`config.mk`:
```
export PLATFORM = asap7
export DESIGN_NAME = rc4_task_sequencer
export DESIGN_NICKNAME = d
export VERILOG_FILES = /design/src/rtl/rc4_task_sequencer.sv
export SDC_FILE = /design/constraint.sdc
export NUM_CORES = 1
export LEC_CHECK = 0
export ABC_CLOCK_PERIOD_IN_PS = 400
export BUFFER_PORTS_ARGS = -buffer_cell BUFx2_ASAP7_75t_R
export CORE_MARGIN = 0.75
export CORE_UTILIZATION = 43
export CORNER = TC
export CTS_BUF_LIST = BUFx8_ASAP7_75t_R
export DETAILED_ROUTE_END_ITERATION = 12
export GPL_ROUTABILITY_DRIVEN = 0
export GPL_TIMING_DRIVEN = 0
export PLACE_DENSITY = 0.66
export SYNTH_ARGS = -nofsm -noshare
export SYNTH_HDL_FRONTEND = slang
export SYNTH_SLANG_ARGS = --single-unit
```
`constraint.sdc`:
```
# times in ps, capacitances in fF
create_clock -name clk -period 400 [get_ports clk]
set_input_delay 120 -clock clk [delete_from_list [all_inputs] [get_ports clk]]
set_output_delay 120 -clock clk [all_outputs]
set_load 0.5 [all_outputs]
```
`src/rtl/rc4_task_sequencer.sv`:
```
// Top-level sequencer for the RC4 key search.
// It walks each candidate key through the init, shuffle and decode engines, then checks the result.
module rc4_task_sequencer #(
    parameter int                   KEY_WIDTH = 24,
    parameter logic [KEY_WIDTH-1:0] KEY_MAX   = 24'h3FFFFF
) (
    input  logic                 clk,
    input  logic                 reset,
    input  logic                 start,
    input  logic                 init_done,
    input  logic                 shuffle_done,
    input  logic                 decode_done,
    input  logic                 decode_valid,
    output logic                 init_start,
    output logic                 shuffle_start,
    output logic                 decode_start,
    output logic [1:0]           select_task,
    output logic [KEY_WIDTH-1:0] secret_key,
    output logic                 busy,
    output logic                 key_found,
    output logic                 key_fail
);

    typedef enum logic [3:0] {
        S_IDLE      = 4'd0,
        S_INIT_GO   = 4'd1,
        S_INIT_WAIT = 4'd2,
        S_SHUF_GO   = 4'd3,
        S_SHUF_WAIT = 4'd4,
        S_DEC_GO    = 4'd5,
        S_DEC_WAIT  = 4'd6,
        S_CHECK     = 4'd7,
        S_FOUND     = 4'd8,
        S_FAIL      = 4'd9
    } state_t;

    state_t               r_state;
    state_t               w_state_nxt;
    logic [KEY_WIDTH-1:0] r_key;
    logic [KEY_WIDTH-1:0] w_key_nxt;
    logic                 r_valid;
    logic                 w_valid_nxt;
    logic [1:0]           w_select;

    // State, key-under-test and latched plaintext verdict registers
    always_ff @(posedge clk) begin
        if (reset) begin
            r_state <= S_IDLE;
            r_key   <= {KEY_WIDTH{1'b0}};
            r_valid <= 1'b0;
        end else begin
            r_state <= w_state_nxt;
            r_key   <= w_key_nxt;
            r_valid <= w_valid_nxt;
        end
    end

    // Next-state, key advance and verdict latch
    always_comb begin
        w_state_nxt = r_state;
        w_key_nxt   = r_key;
        w_valid_nxt = r_valid;
        case (r_state)
            S_IDLE, S_FOUND, S_FAIL: begin
                if (start) begin
                    w_state_nxt = S_INIT_GO;
                    w_key_nxt   = {KEY_WIDTH{1'b0}};
                    w_valid_nxt = 1'b0;
                end else begin
                    w_state_nxt = r_state;
                end
            end
            S_INIT_GO: w_state_nxt = S_INIT_WAIT;
            S_INIT_WAIT: begin
                if (init_done) begin
                    w_state_nxt = S_SHUF_GO;
                end else begin
                    w_state_nxt = S_INIT_WAIT;
                end
            end
            S_SHUF_GO: w_state_nxt = S_SHUF_WAIT;
            S_SHUF_WAIT: begin
                if (shuffle_done) begin
                    w_state_nxt = S_DEC_GO;
                end else begin
                    w_state_nxt = S_SHUF_WAIT;
                end
            end
            S_DEC_GO: w_state_nxt = S_DEC_WAIT;
            S_DEC_WAIT: begin
                if (decode_done) begin
                    w_state_nxt = S_CHECK;
                    w_valid_nxt = decode_valid;
                end else begin
                    w_state_nxt = S_DEC_WAIT;
                end
            end
            S_CHECK: begin
                // The key is frozen at KEY_MAX on failure, so it never wraps to zero
                if (r_valid) begin
                    w_state_nxt = S_FOUND;
                end else if (r_key == KEY_MAX) begin
                    w_state_nxt = S_FAIL;
                end else begin
                    w_key_nxt   = r_key + {{(KEY_WIDTH-1){1'b0}}, 1'b1};
                    w_state_nxt = S_INIT_GO;
                end
            end
            default: w_state_nxt = S_IDLE;
        endcase
    end

    // S-memory owner decoded from the state register
    always_comb begin
        w_select = 2'b00;
        case (r_state)
            S_INIT_GO, S_INIT_WAIT: w_select = 2'b01;
            S_SHUF_GO, S_SHUF_WAIT: w_select = 2'b10;
            S_DEC_GO,  S_DEC_WAIT:  w_select = 2'b11;
            default:                w_select = 2'b00;
        endcase
    end

    assign select_task   = w_select;
    assign init_start    = (r_state == S_INIT_GO);
    assign shuffle_start = (r_state == S_SHUF_GO);
    assign decode_start  = (r_state == S_DEC_GO);
    assign secret_key    = r_key;
    assign key_found     = (r_state == S_FOUND);
    assign key_fail      = (r_state == S_FAIL);
    assign busy          = (r_state != S_IDLE) && (r_state != S_FOUND) && (r_state != S_FAIL);

endmodule
```
==> results of run 1 <==
[cells by family (layout without fill, tap and decap cells)]
| family | Yosys count | in the layout | share of synthesized area |
|---|---|---|---|
| buffers and inverters | 46 | 92 | 0.0994 |
| flip-flops | 29 | 29 | 0.315 |
| XOR/XNOR | 1 | 1 | 0.00598 |
| AO/OA/AOI/OAI | 52 | 52 | 0.234 |
| AND/OR/NAND/NOR | 97 | 97 | 0.345 |
[path summary, 6_finish.rpt]
path	to	slack [ps]	depth (start not counted)
setup / recovery	select_task[0]	53	5
hold / removal	secret_key[7]	58	1
setup reg to reg	secret_key[18]	63	7
hold reg to reg	secret_key[7]	58	1
[final cells by class]
cell class | count | share of cell area
plain buffers | 14 | 0.0393
clock buffers | 5 | 0.0271
clock inverters | 3 | 0.00406
inverters | 32 | 0.0433
multi-input cells | 150 | 0.486
flip-flops and latches | 29 | 0.262
well taps | 58 | 0.0523
repair buffers | 38 | 0.0857
[power by group through the flow]
stage	logic, uW	registers [uW]	clock network (uW)
6_report	94.9	91.8	75.4
5_1_grt	99.3	91.8	78.4
4_1_cts	94.8	91.9	75.6
3_5_place_dp	94.3	94.4	0
3_3_place_gp	94.9	94.4	0
2_1_floorplan	76.7	94.3	0
[worst max-delay path, stage by stage, from the launching register on]
cell,delay (ps)
DFFHQNx1,52
BUFx2,35
XOR2x2,38
AND2x2,20
BUFx2,18
BUFx2,16
[flip-flops by register name (all words and copies together), names as in the netlist]
signal and flops:
r_state 4, secret_key 24, r_valid 1
[through the flow]
stage               utilization  total power (uW)  area, um^2  setup slack [ps]  std cells
floorplan                     -               171        26.8              83.4        225
global placement          0.507               189        31.3              62.2        321
detailed placement        0.507               189        31.3              62.6        321
CTS                       0.523               262        32.3              53.2        329
global route              0.523               270        32.3              46.7        329
finish                    0.523               262        32.3              53.2        329
[cell usage in the layout (no fill, tap or decap), types with 2 or more instances in the layout]
| master | count |
|---|---|
| BUFx3 | 2 |
| OAI21x1 | 5 |
| OR4x1 | 10 |
| OR3x1 | 17 |
| OA21x2 | 8 |
| AND3x1 | 15 |
| AO211x2 | 2 |
| OA22x2 | 2 |
| AOI21x1 | 3 |
| INVx1 | 35 |
| AND2x2 | 11 |
| AO221x1 | 5 |
| OR2x2 | 3 |
| OR4x2 | 5 |
| BUFx2 | 47 |
| AND4x1 | 8 |
| NOR2x1 | 12 |
| NAND2x1 | 7 |
| AO21x1 | 13 |
| BUFx6f | 3 |
| AOI22x1 | 7 |
| DFFHQNx1 | 29 |
| OA211x2 | 5 |
| BUFx8 | 5 |
| AND5x1 | 5 |
[layer usage]
metal  vias to the layer above  part of all wire  GRT usage
M1                         895                 -          -
M2                        1215              0.39      0.187
M3                         133              0.48      0.154
M4                          32             0.093     0.0308
M5                           0             0.034     0.0249
M6                           0                 0          0
M7                           -                 0          0
==> metrics.md, run 1 <==
| Metric | Value |
|---|---|
| Switching share of power | 0.334 |
| Post-CTS setup buffers | 0 |
| HPWL Detailed | 426 um |
| Input/output buffers | 38 |
| Wl on M2 | 229 um |
| Setup crit start kind | register |
| Setup crit start | r_state[0] |
| Final Net Count | 277 |
| Post-route ant nets | 0 |
| Clock Pin Slew Worst Setup and Hold Paths | around 13 ps |
| Count of unique library cells instantiated by Yosys | 31 |
| Total Routed Length | 581 um |
| Area share of the largest cell type after synthesis | 0.315 |
| I/O Pins | 39 |
| 1st-iter DRT viols | 19 |
| # resized after CTS | 0 |
| Die area | 88.4 um^2 |
| Pin count of the biggest net entering global routing | 11 |
| Mean post-synth cell area | 0.119 um^2 |
| Final Slew Violations | 0 |
| CORE AREA | about 60 um^2 |
| Pint | about 170 uW |
| Setup TNS | 0 ps |
| H-tree levels | 2 |
| Setup violators final | 0 |
| Final Skew | 2.52 ps |
| Max Clk Rate | 2880 MHz |
| Clock power frac | 0.288 |
| Post-synthesis cell count | 225 |
| Total global-route track usage | 0.0816 |
| Yosys top cell by area | DFFHQNx1 |
| Ant. Diodes | 0 |
| DRC | 0 |
| Worst rel slew slack | 0.734 |
| Worst skew pair latency | 47 ps |
| Multi-input gate area | 15.7 um^2 |
| Worst Hold Class | register to register |
| Leakage | 0.0304 uW |
| Register area share after synthesis | 0.315 |
| Syn_nets | 232 |
| Storage cell area | 8.46 um^2 |
| Synth Flop Type | DFFHQNx1 |
| Clock sink count | 29 |
| Switching power of the nets | 87.6 uW |
| CTS Buf Count | 5 |
| Routed M4 length | 54 um |
| Max-cap violations | 0 |
| Minimum clock period | about 350 ps |
| Logic gate share of total power | 0.362 |
| Share of layout cells above drive strength 1 | 0.358 |
| Asr flop ratio synth | 0 |
| CP Max Fanout | 10 |
| Critical R2R Launch | secret_key[0] |
| Area growth, synth to finish | 20.4% |
| CTS tree | done |
| Fin Hold WS | 58.5 ps |
| Top-count cell post-synth | INVx1 |
| Flops & latches, synth | 29 |
| CP endpoint kind | output port |
| Drt wl/cell | approximately 1.8 um |
| Fin crit share | 0.867 |
| Vias in the first global route | 2,087 |
| DR pass1 iterations | 3 |
| Max IR drop VDD | 0.00270 V |
| Worst-Margin Slew | 85.1 ps |
| Synth top cells by count | 32 x INVx1, 29 x DFFHQNx1, 17 x OR3x1 |
| Arrival time of the worst setup path | 227 ps |
| Vias post-DR | 2,275 |
| Hold Crit Start | secret_key[7] |
| Status | completed |
| Fin. Hold Viols | 0 |
| CTS root buf | BUFx8 |
| Num rows | 29 |
| Initial Utilization | 0.435 |
| Die Ht | 9.40 um |
| M3 routed WL | 276 um |
| Die width | around 9.4 um |
| First-pass GRT wire length | ~920 um |
| Flop pwr share | 0.350 |
| Via density | 6.91 |
| CP required | 280 ps |
| Clock Tree Buf Depth | 2 |
| Fillers | about 360 |
| PwrDens | around 8100 nW/um^2 |
| Crit Path Class | register to output port |
| Unrepaired setup endpoints after global routing | false |
| GR Overflow Total | 0 |
| Cell Area, Synth | 26.8 um^2 |
| Synth Warn # | 1 |
| Synth top area cells | DFFHQNx1 32%, OR3x1 5.5%, INVx1 5.2% |
| Cts hold-fix bufs | 0 |
Note: power is estimated with default switching activity, not from simulation.
==> run 2: changes to the inputs <==
- ABC_AREA: not set -> 1
- PLACE_DENSITY: 0.66 -> not set
==> run 2 against run 1 <==
Worst setup slack lost 16 ps; final cell count grew 24%; global-route usage fell by 0.61 points; combinational power rose by 80%; non-clock buffer count shrank 5; via count increased by 4.9%; largest cell class unchanged; synthesized cell count up 32%.
==> metrics.md, run 2 <==
| Metric | Value |
|---|---|
| CP max stage cell | DFFHQNx1 |
| Switching power of the nets | 149 uW (+70%) |
| Minimum clock period | 363 ps (+16.2 ps) |
| Clock Tree Buf Depth | 2 (unchanged) |
| Reg2reg end | secret_key[8] |
| Flops & latches, synth | 29 (unchanged) |
| Ant. Diodes | 0 (unchanged) |
| Drt wl/cell | 1.57 um (-11%) |
| Initial Utilization | 0.434 (-0.00108) |
| Wl on M2 | 291 um (+27%) |
| Asr flop ratio synth | 0 (unchanged) |
| H-tree levels | 2 (unchanged) |
| Synth Warn # | 1 (unchanged) |
| CTS Buf Count | 5 (unchanged) |
| Num rows | 33 (+14%) |
| Worst Hold Class | register to register |
| Routed M4 length | 30 um (-44%) |
| Synth top cells by count | 42 x INVx1, 42 x NOR2x1, 41 x NAND2x1 |
| Max-cap violations | 0 (unchanged) |
| Xor/xnor share of the synthesized area | 0.0556 (+0.0496) |
| Total global-route track usage | 0.0755 (-0.00609) |
| GR M2 Demand/Resource | 0.180 (-0.00748) |
| I/O Pins | 39 (unchanged) |
| Share of layout cells above drive strength 1 | 0.317 (-0.0412) |
| Max IR drop VDD | 0.00396 V (+47%) |
| Setup violators final | 0 (unchanged) |
| Syn_nets | 303 (+31%) |
| Vias in the first global route | 2,297 (+10%) |
| Simple-Gate Fraction of Synth Area | 0.396 (+0.0510) |
| Clock power frac | 0.219 (-0.069) |
| M3 global-route usage | 0.142 (-0.0127) |
| Count of unique library cells instantiated by Yosys | 27 (-13%) |
| DR pass1 iterations | 2 (-1) |
| Compound-Gate Fraction of Synth Area | 0.213 (-0.0207) |
| Worst r2r path cells | 9 (+2) |
| Register area share after synthesis | 0.244 (-0.0709) |
| Logic gate share of total power | 0.488 (+0.126) |
| Largest family of logic cells by synthesized area | simple AND/OR/NAND/NOR gates |
| Input/output buffers | 37 (-2.6%) |
| Final Slew Violations | 0 (unchanged) |
| CP peak stage delay | 62 ps (+10 ps) |
| Worst skew pair latency | 47 ps (about the same) |
| Synth Flop Type | DFFHQNx1 |
| GR Overflow Total | 0 (unchanged) |
| CP Max Fanout | 4 (-6) |
| Final Skew | 2.17 ps (-0.351 ps) |
| M3 routed WL | 293 um (+6.2%) |
| CTS tree | done |
| Setup crit start kind | register |
| Most common cell after layout, fill and taps aside | INVx1 |
| Setup crit start | r_state[2] |
| Vias post-DR | 2,386 (+4.9%) |
| Setup crit end | select_task[1] |
| Area share of the largest cell type after synthesis | 0.244 (-0.0709) |
| Fin crit share | 0.908 (+0.0406) |
| Flop pwr share | 0.293 (-0.057) |
| Max reg flops | 24 (unchanged) |
| Unrepaired setup endpoints after global routing | false |
| CTS root buf | BUFx8 |
| Most frequent cells in the layout | 45 x INVx1, 42 x NOR2x1, 42 x BUFx2 |
| CORE AREA | 79.9 um^2 (+29%) |
| Worst rel slew slack | 0.727 (-0.00734) |
| Critical R2R Launch | secret_key[1] |
| Yosys top cell by area | DFFHQNx1 |
| Max Clk Rate | 2750 MHz (-4.5%) |
| Area growth, synth to finish | 16.2% |
| Status | completed |
| Mean post-synth cell area | 0.117 um^2 (-1.9%) |
| Die Ht | 10.5 um (+11%) |
| Crit Path Class | register to output port |
| Pint | 201 uW (+15%) |
| PwrDens | 8680 nW/um^2 (+7.0%) |
| DRC | 0 (unchanged) |
| Pin count of the biggest net entering global routing | 11 (unchanged) |
| Cts hold-fix bufs | 0 (unchanged) |
| Adder-cell share of the synthesized area | 0 (unchanged) |
| # resized after CTS | 0 (unchanged) |
| Layout Utilization | 0.504 (-0.0192) |
| Post-CTS setup buffers | 0 (unchanged) |
| Leakage | 0.0357 uW (+17%) |
| Worst-Margin Slew | 87.4 ps (+2.35 ps) |
| Total power | 350 uW (+33%) |
| Clock Pin Slew Worst Setup and Hold Paths | 14 ps (about the same) |
| Die width | 10.5 um (+11%) |
| First-pass GRT wire length | 1060 um (+15%) |
| CP required | 280 ps (about the same) |
| M4 global-route usage | 0.0239 (-0.00688) |
| Synth top area cells | DFFHQNx1 24%, NOR2x1 11%, NAND2x1 10% |
| Flop-to-flop setup slack | 81 ps (+18 ps) |
| Post-synthesis cell count | 296 (+32%) |
| Layer with the highest usage | M2 |
| Total Routed Length | 640 um (+10%) |
| Cell Area, Synth | 34.6 um^2 (+29%) |
| Arrival time of the worst setup path | 243 ps (+16 ps) |
| Setup TNS | 0 ps (unchanged) |
| Via density | 5.86 (-15%) |
| Hold path cells | 1 (unchanged) |
| HPWL Detailed | 494 um (+16%) |
| 1st-iter DRT viols | 26 (+7) |
| Post-route ant nets | 0 (unchanged) |
| Fin. Hold Viols | 0 (unchanged) |
| Switching share of power | 0.426 (+0.0912) |
| Final Net Count | 347 (+25%) |
| CP endpoint kind | output port |
| CP Cell Sequence | INVx1 > NAND2x1 > INVx1 > AO21x1 > BUFx2 > BUFx2 |
| Die area | 110 um^2 (+24%) |
| Clock sink count | 29 (unchanged) |
run 2: changes by cell type after synthesis, moves of 11 or more:
cell	delta
AOI21x1	+20
NAND2x1	+34
NAND2x2	+11
NOR2x1	+30
OAI21x1	+23
OR3x1	-15
XOR2x2	+11
run 2: power groups by stage:
| stage | Clock, uW | Sequential, uW | Combinational (uW) |
|---|---|---|---|
| after CTS | 78.3 | 102 | 172 |
| after global placement | 0 | 105 | 172 |
| after floorplan | 0 | 104 | 147 |
| after global routing | 80.8 | 103 | 178 |
| after detailed placement | 0 | 105 | 172 |
| final | 76.6 | 102 | 171 |
run 2: worst max-delay path, delay by kind of cell, from the launching register on:
| family | cells | cell delay, ps |
|---|---|---|
| AO/OA/AOI/OAI | 1 | 27 |
| buffers and inverters | 4 | 79 |
| flip-flops | 1 | 62 |
| AND/OR/NAND/NOR | 1 | 28 |
run 2: worst min-delay path by stage:
| stage | end | start |
|---|---|---|
| final | r_valid | r_valid |
| after global routing | r_valid | r_valid |
| after CTS | r_valid | r_valid |
| after detailed placement | r_valid | r_valid |
| after global placement | r_valid | r_valid |
| after floorplan | secret_key[22] | secret_key[22] |
run 2: layout make-up:
cell class                 count  area, um^2
buffer                        10        1.04
timing repair buffer          37        2.70
fill                         478        39.6
clock inverter                 3       0.131
sequential                    29        8.46
clock buffer                   5       0.875
inverter                      46        2.10
multi-input combinational    211        23.1
tap                           66        1.92
run 2: stage by stage:
stage / cells / worst slack (ps) / area (um^2) / hold slack (ps)
global route: 407 / 24.7 / 40.3 / 61.3
floorplan: 296 / 104 / 34.6 / 56.1
global placement: 399 / 79.2 / 39.3 / 58.6
CTS: 407 / 34.7 / 40.3 / 59.3
finish: 407 / 36.9 / 40.3 / 58.3
detailed placement: 399 / 79.1 / 39.3 / 58.2
run 2: cell families after synthesis:
| group | after synthesis |
|---|---|
| AO/OA/AOI/OAI | 64 |
| flip-flops | 29 |
| buffers and inverters | 56 |
| AND/OR/NAND/NOR | 135 |
| XOR/XNOR | 12 |
run 2: metal layers:
layer / vias to the layer above / part of all wire
M2: 1277 / 0.45
M6: 0 / 0
M3: 77 / 0.46
M1: 1004 / -
M7: - / 0
M5: 0 / 0.038
M4: 28 / 0.047
==> run 3: changes to the inputs <==
- GPL_TIMING_DRIVEN: 0 -> not set
==> run 3 against run 2 <==
Sequential share of layout area up 0.20 points; via count fell by 2.6%; wire length decreased by 3.1%; first-iteration DRC count down 7.7%; worst setup slack improved by 7.5 ps; clock power up 8.5%; count of clock-buffer cells in the layout is 1 higher; combinational power fell by 13%; hold slack better by 0.64 ps; critical endpoint unchanged; largest cell class unchanged.
==> metrics.md, run 3 (synthesis gave the netlist of run 2 again) <==
| Metric | Value |
|---|---|
| Status | completed |
| Die Ht | 10.5 um (unchanged) |
| HPWL Detailed | 487 um (-1.4%) |
| Worst rel slew slack | 0.594 (-0.133) |
| Worst-Margin Slew | 130 ps (+42.7 ps) |
| Drt wl/cell | 1.54 um (-1.9%) |
| Post-route ant nets | 0 (unchanged) |
| Vias post-DR | 2,323 (-2.6%) |
| Max reg flops | 24 (unchanged) |
| Die width | 10.5 um (unchanged) |
| Total global-route track usage | 0.0737 (-0.00182) |
| Layout Utilization | 0.499 (-0.00475) |
| Vias in the first global route | 2,268 (-1.3%) |
| CORE AREA | 79.9 um^2 (unchanged) |
| Setup crit start kind | register |
| Final Net Count | 343 (-1.2%) |
| H-tree levels | 2 (unchanged) |
| First-pass GRT wire length | 1030 um (-2.3%) |
| Pint | 194 uW (-3.3%) |
| Wl on M2 | 277 um (-4.8%) |
| Cts hold-fix bufs | 0 (unchanged) |
| Via density | 5.78 (-1.4%) |
| Max Clk Rate | 2810 MHz (+2.1%) |
| Most frequent cells in the layout | 43 x INVx1, 42 x NOR2x1, 41 x NAND2x1 |
| I/O Pins | 39 (unchanged) |
| Total Routed Length | 620 um (-3.1%) |
| CTS tree | done |
| # resized after CTS | 0 (unchanged) |
| PwrDens | 8480 nW/um^2 (-2.3%) |
| Worst Hold Class | register to register |
| Final Slew Violations | 0 (unchanged) |
| Final Skew | 2.22 ps (+0.0515 ps) |
| 1st-iter DRT viols | 24 (-7.7%) |
| Setup violators final | 0 (unchanged) |
| Leakage | 0.0353 uW (-1.2%) |
| Setup TNS | 0 ps (unchanged) |
| Clock Tree Buf Depth | 2 (unchanged) |
| Ant. Diodes | 0 (unchanged) |
| Num rows | 33 (unchanged) |
| Input/output buffers | 38 (+2.7%) |
| Routed M4 length | 31 um (+3.3%) |
| Initial Utilization | 0.434 (unchanged) |
| Die area | 110 um^2 (unchanged) |
| GR Overflow Total | 0 (unchanged) |
| Share of layout cells above drive strength 1 | 0.313 (-0.00422) |
| Worst skew pair latency | 47 ps (about the same) |
| DRC | 0 (unchanged) |
| Switching power of the nets | 144 uW (-3.1%) |
| Clock Pin Slew Worst Setup and Hold Paths | 14 ps (about the same) |
| CP Max Fanout | 7 (+3) |
| CTS Buf Count | 5 (unchanged) |
| Pin count of the biggest net entering global routing | 16 (+5) |
| Minimum clock period | 356 ps (-7.53 ps) |
| Max IR drop VDD | 0.00269 V (-32%) |
| CP endpoint kind | output port |
| CTS root buf | BUFx8 |
| M3 routed WL | 291 um (-0.68%) |
| Fin. Hold Viols | 0 (unchanged) |
| Clock power frac | 0.245 (+0.026) |
| Clock sink count | 29 (unchanged) |
| Logic gate share of total power | 0.440 (-0.048) |
| Fin crit share | 0.889 (-0.0188) |
| Area growth, synth to finish | 15.2% |
| Post-CTS setup buffers | 0 (unchanged) |
| Arrival time of the worst setup path | 236 ps (-8 ps) |
| Flop pwr share | 0.314 (+0.021) |
| Unrepaired setup endpoints after global routing | false |
| Max-cap violations | 0 (unchanged) |
| Switching share of power | 0.426 (+0.000610) |
| Crit Path Class | register to output port |
| Total power | 338 uW (-3.2%) |
| CP required | 280 ps (about the same) |
| DR pass1 iterations | 2 (unchanged) |
| Most common cell after layout, fill and taps aside | INVx1 |
==> run 3: final cells by class <==
cell class	count	area (um^2)
clock inverter	1	0.0437
fill	484	40.0
clock buffer	6	1.05
sequential	29	8.46
inverter	46	2.10
multi-input combinational	211	23.1
timing repair buffer	43	3.27
tap	66	1.92
==> run 3: per-stage QoR <==
step                cells  worst slack [ps]  cell area [um^2]  hold WS [ps]
global route          402              36.8              39.9          62.0
CTS                   402              44.2              39.9          59.1
detailed placement    395              60.9              38.8          57.9
finish                402              44.5              39.9          58.9
global placement      395              63.7              38.8          58.1
floorplan             296               104              34.6          56.1
==> run 3: worst paths after layout <==
| kind | from | to | cells after the start | slack [ps] |
|---|---|---|---|---|
| min reg2reg | r_valid | r_valid | 1 | 59 |
| max | r_state[0] | select_task[1] | 4 | 44 |
| min | r_valid | r_valid | 1 | 59 |
| max reg2reg | r_state[0] | secret_key[4] | 8 | 63 |
==> run 3: layer usage <==
layer / global-route usage / part of all wire / vias to the layer above
M7: 0 / 0 / -
M6: 0 / 0 / 0
M5: 0.0226 / 0.031 / 0
M4: 0.0213 / 0.050 / 28
M3: 0.141 / 0.47 / 68
M2: 0.174 / 0.45 / 1232
M1: - / - / 995
==> run 3: worst max-delay path, cell delays in order (launching register included) <==
cell and delay [ps]:
DFFHQNx1 85, NOR2x2 30, AND2x2 29, AO21x1 25
BUFx2 20
==> run 3: power by group through the flow <==
| stage | Clock (uW) | Sequential (uW) | Combinational [uW] |
|---|---|---|---|
| after floorplan | 0 | 104 | 147 |
| after global placement | 0 | 109 | 150 |
| after detailed placement | 0 | 109 | 150 |
| after CTS | 84.1 | 106 | 151 |
| after global routing | 87.3 | 107 | 155 |
| final | 83.1 | 106 | 149 |
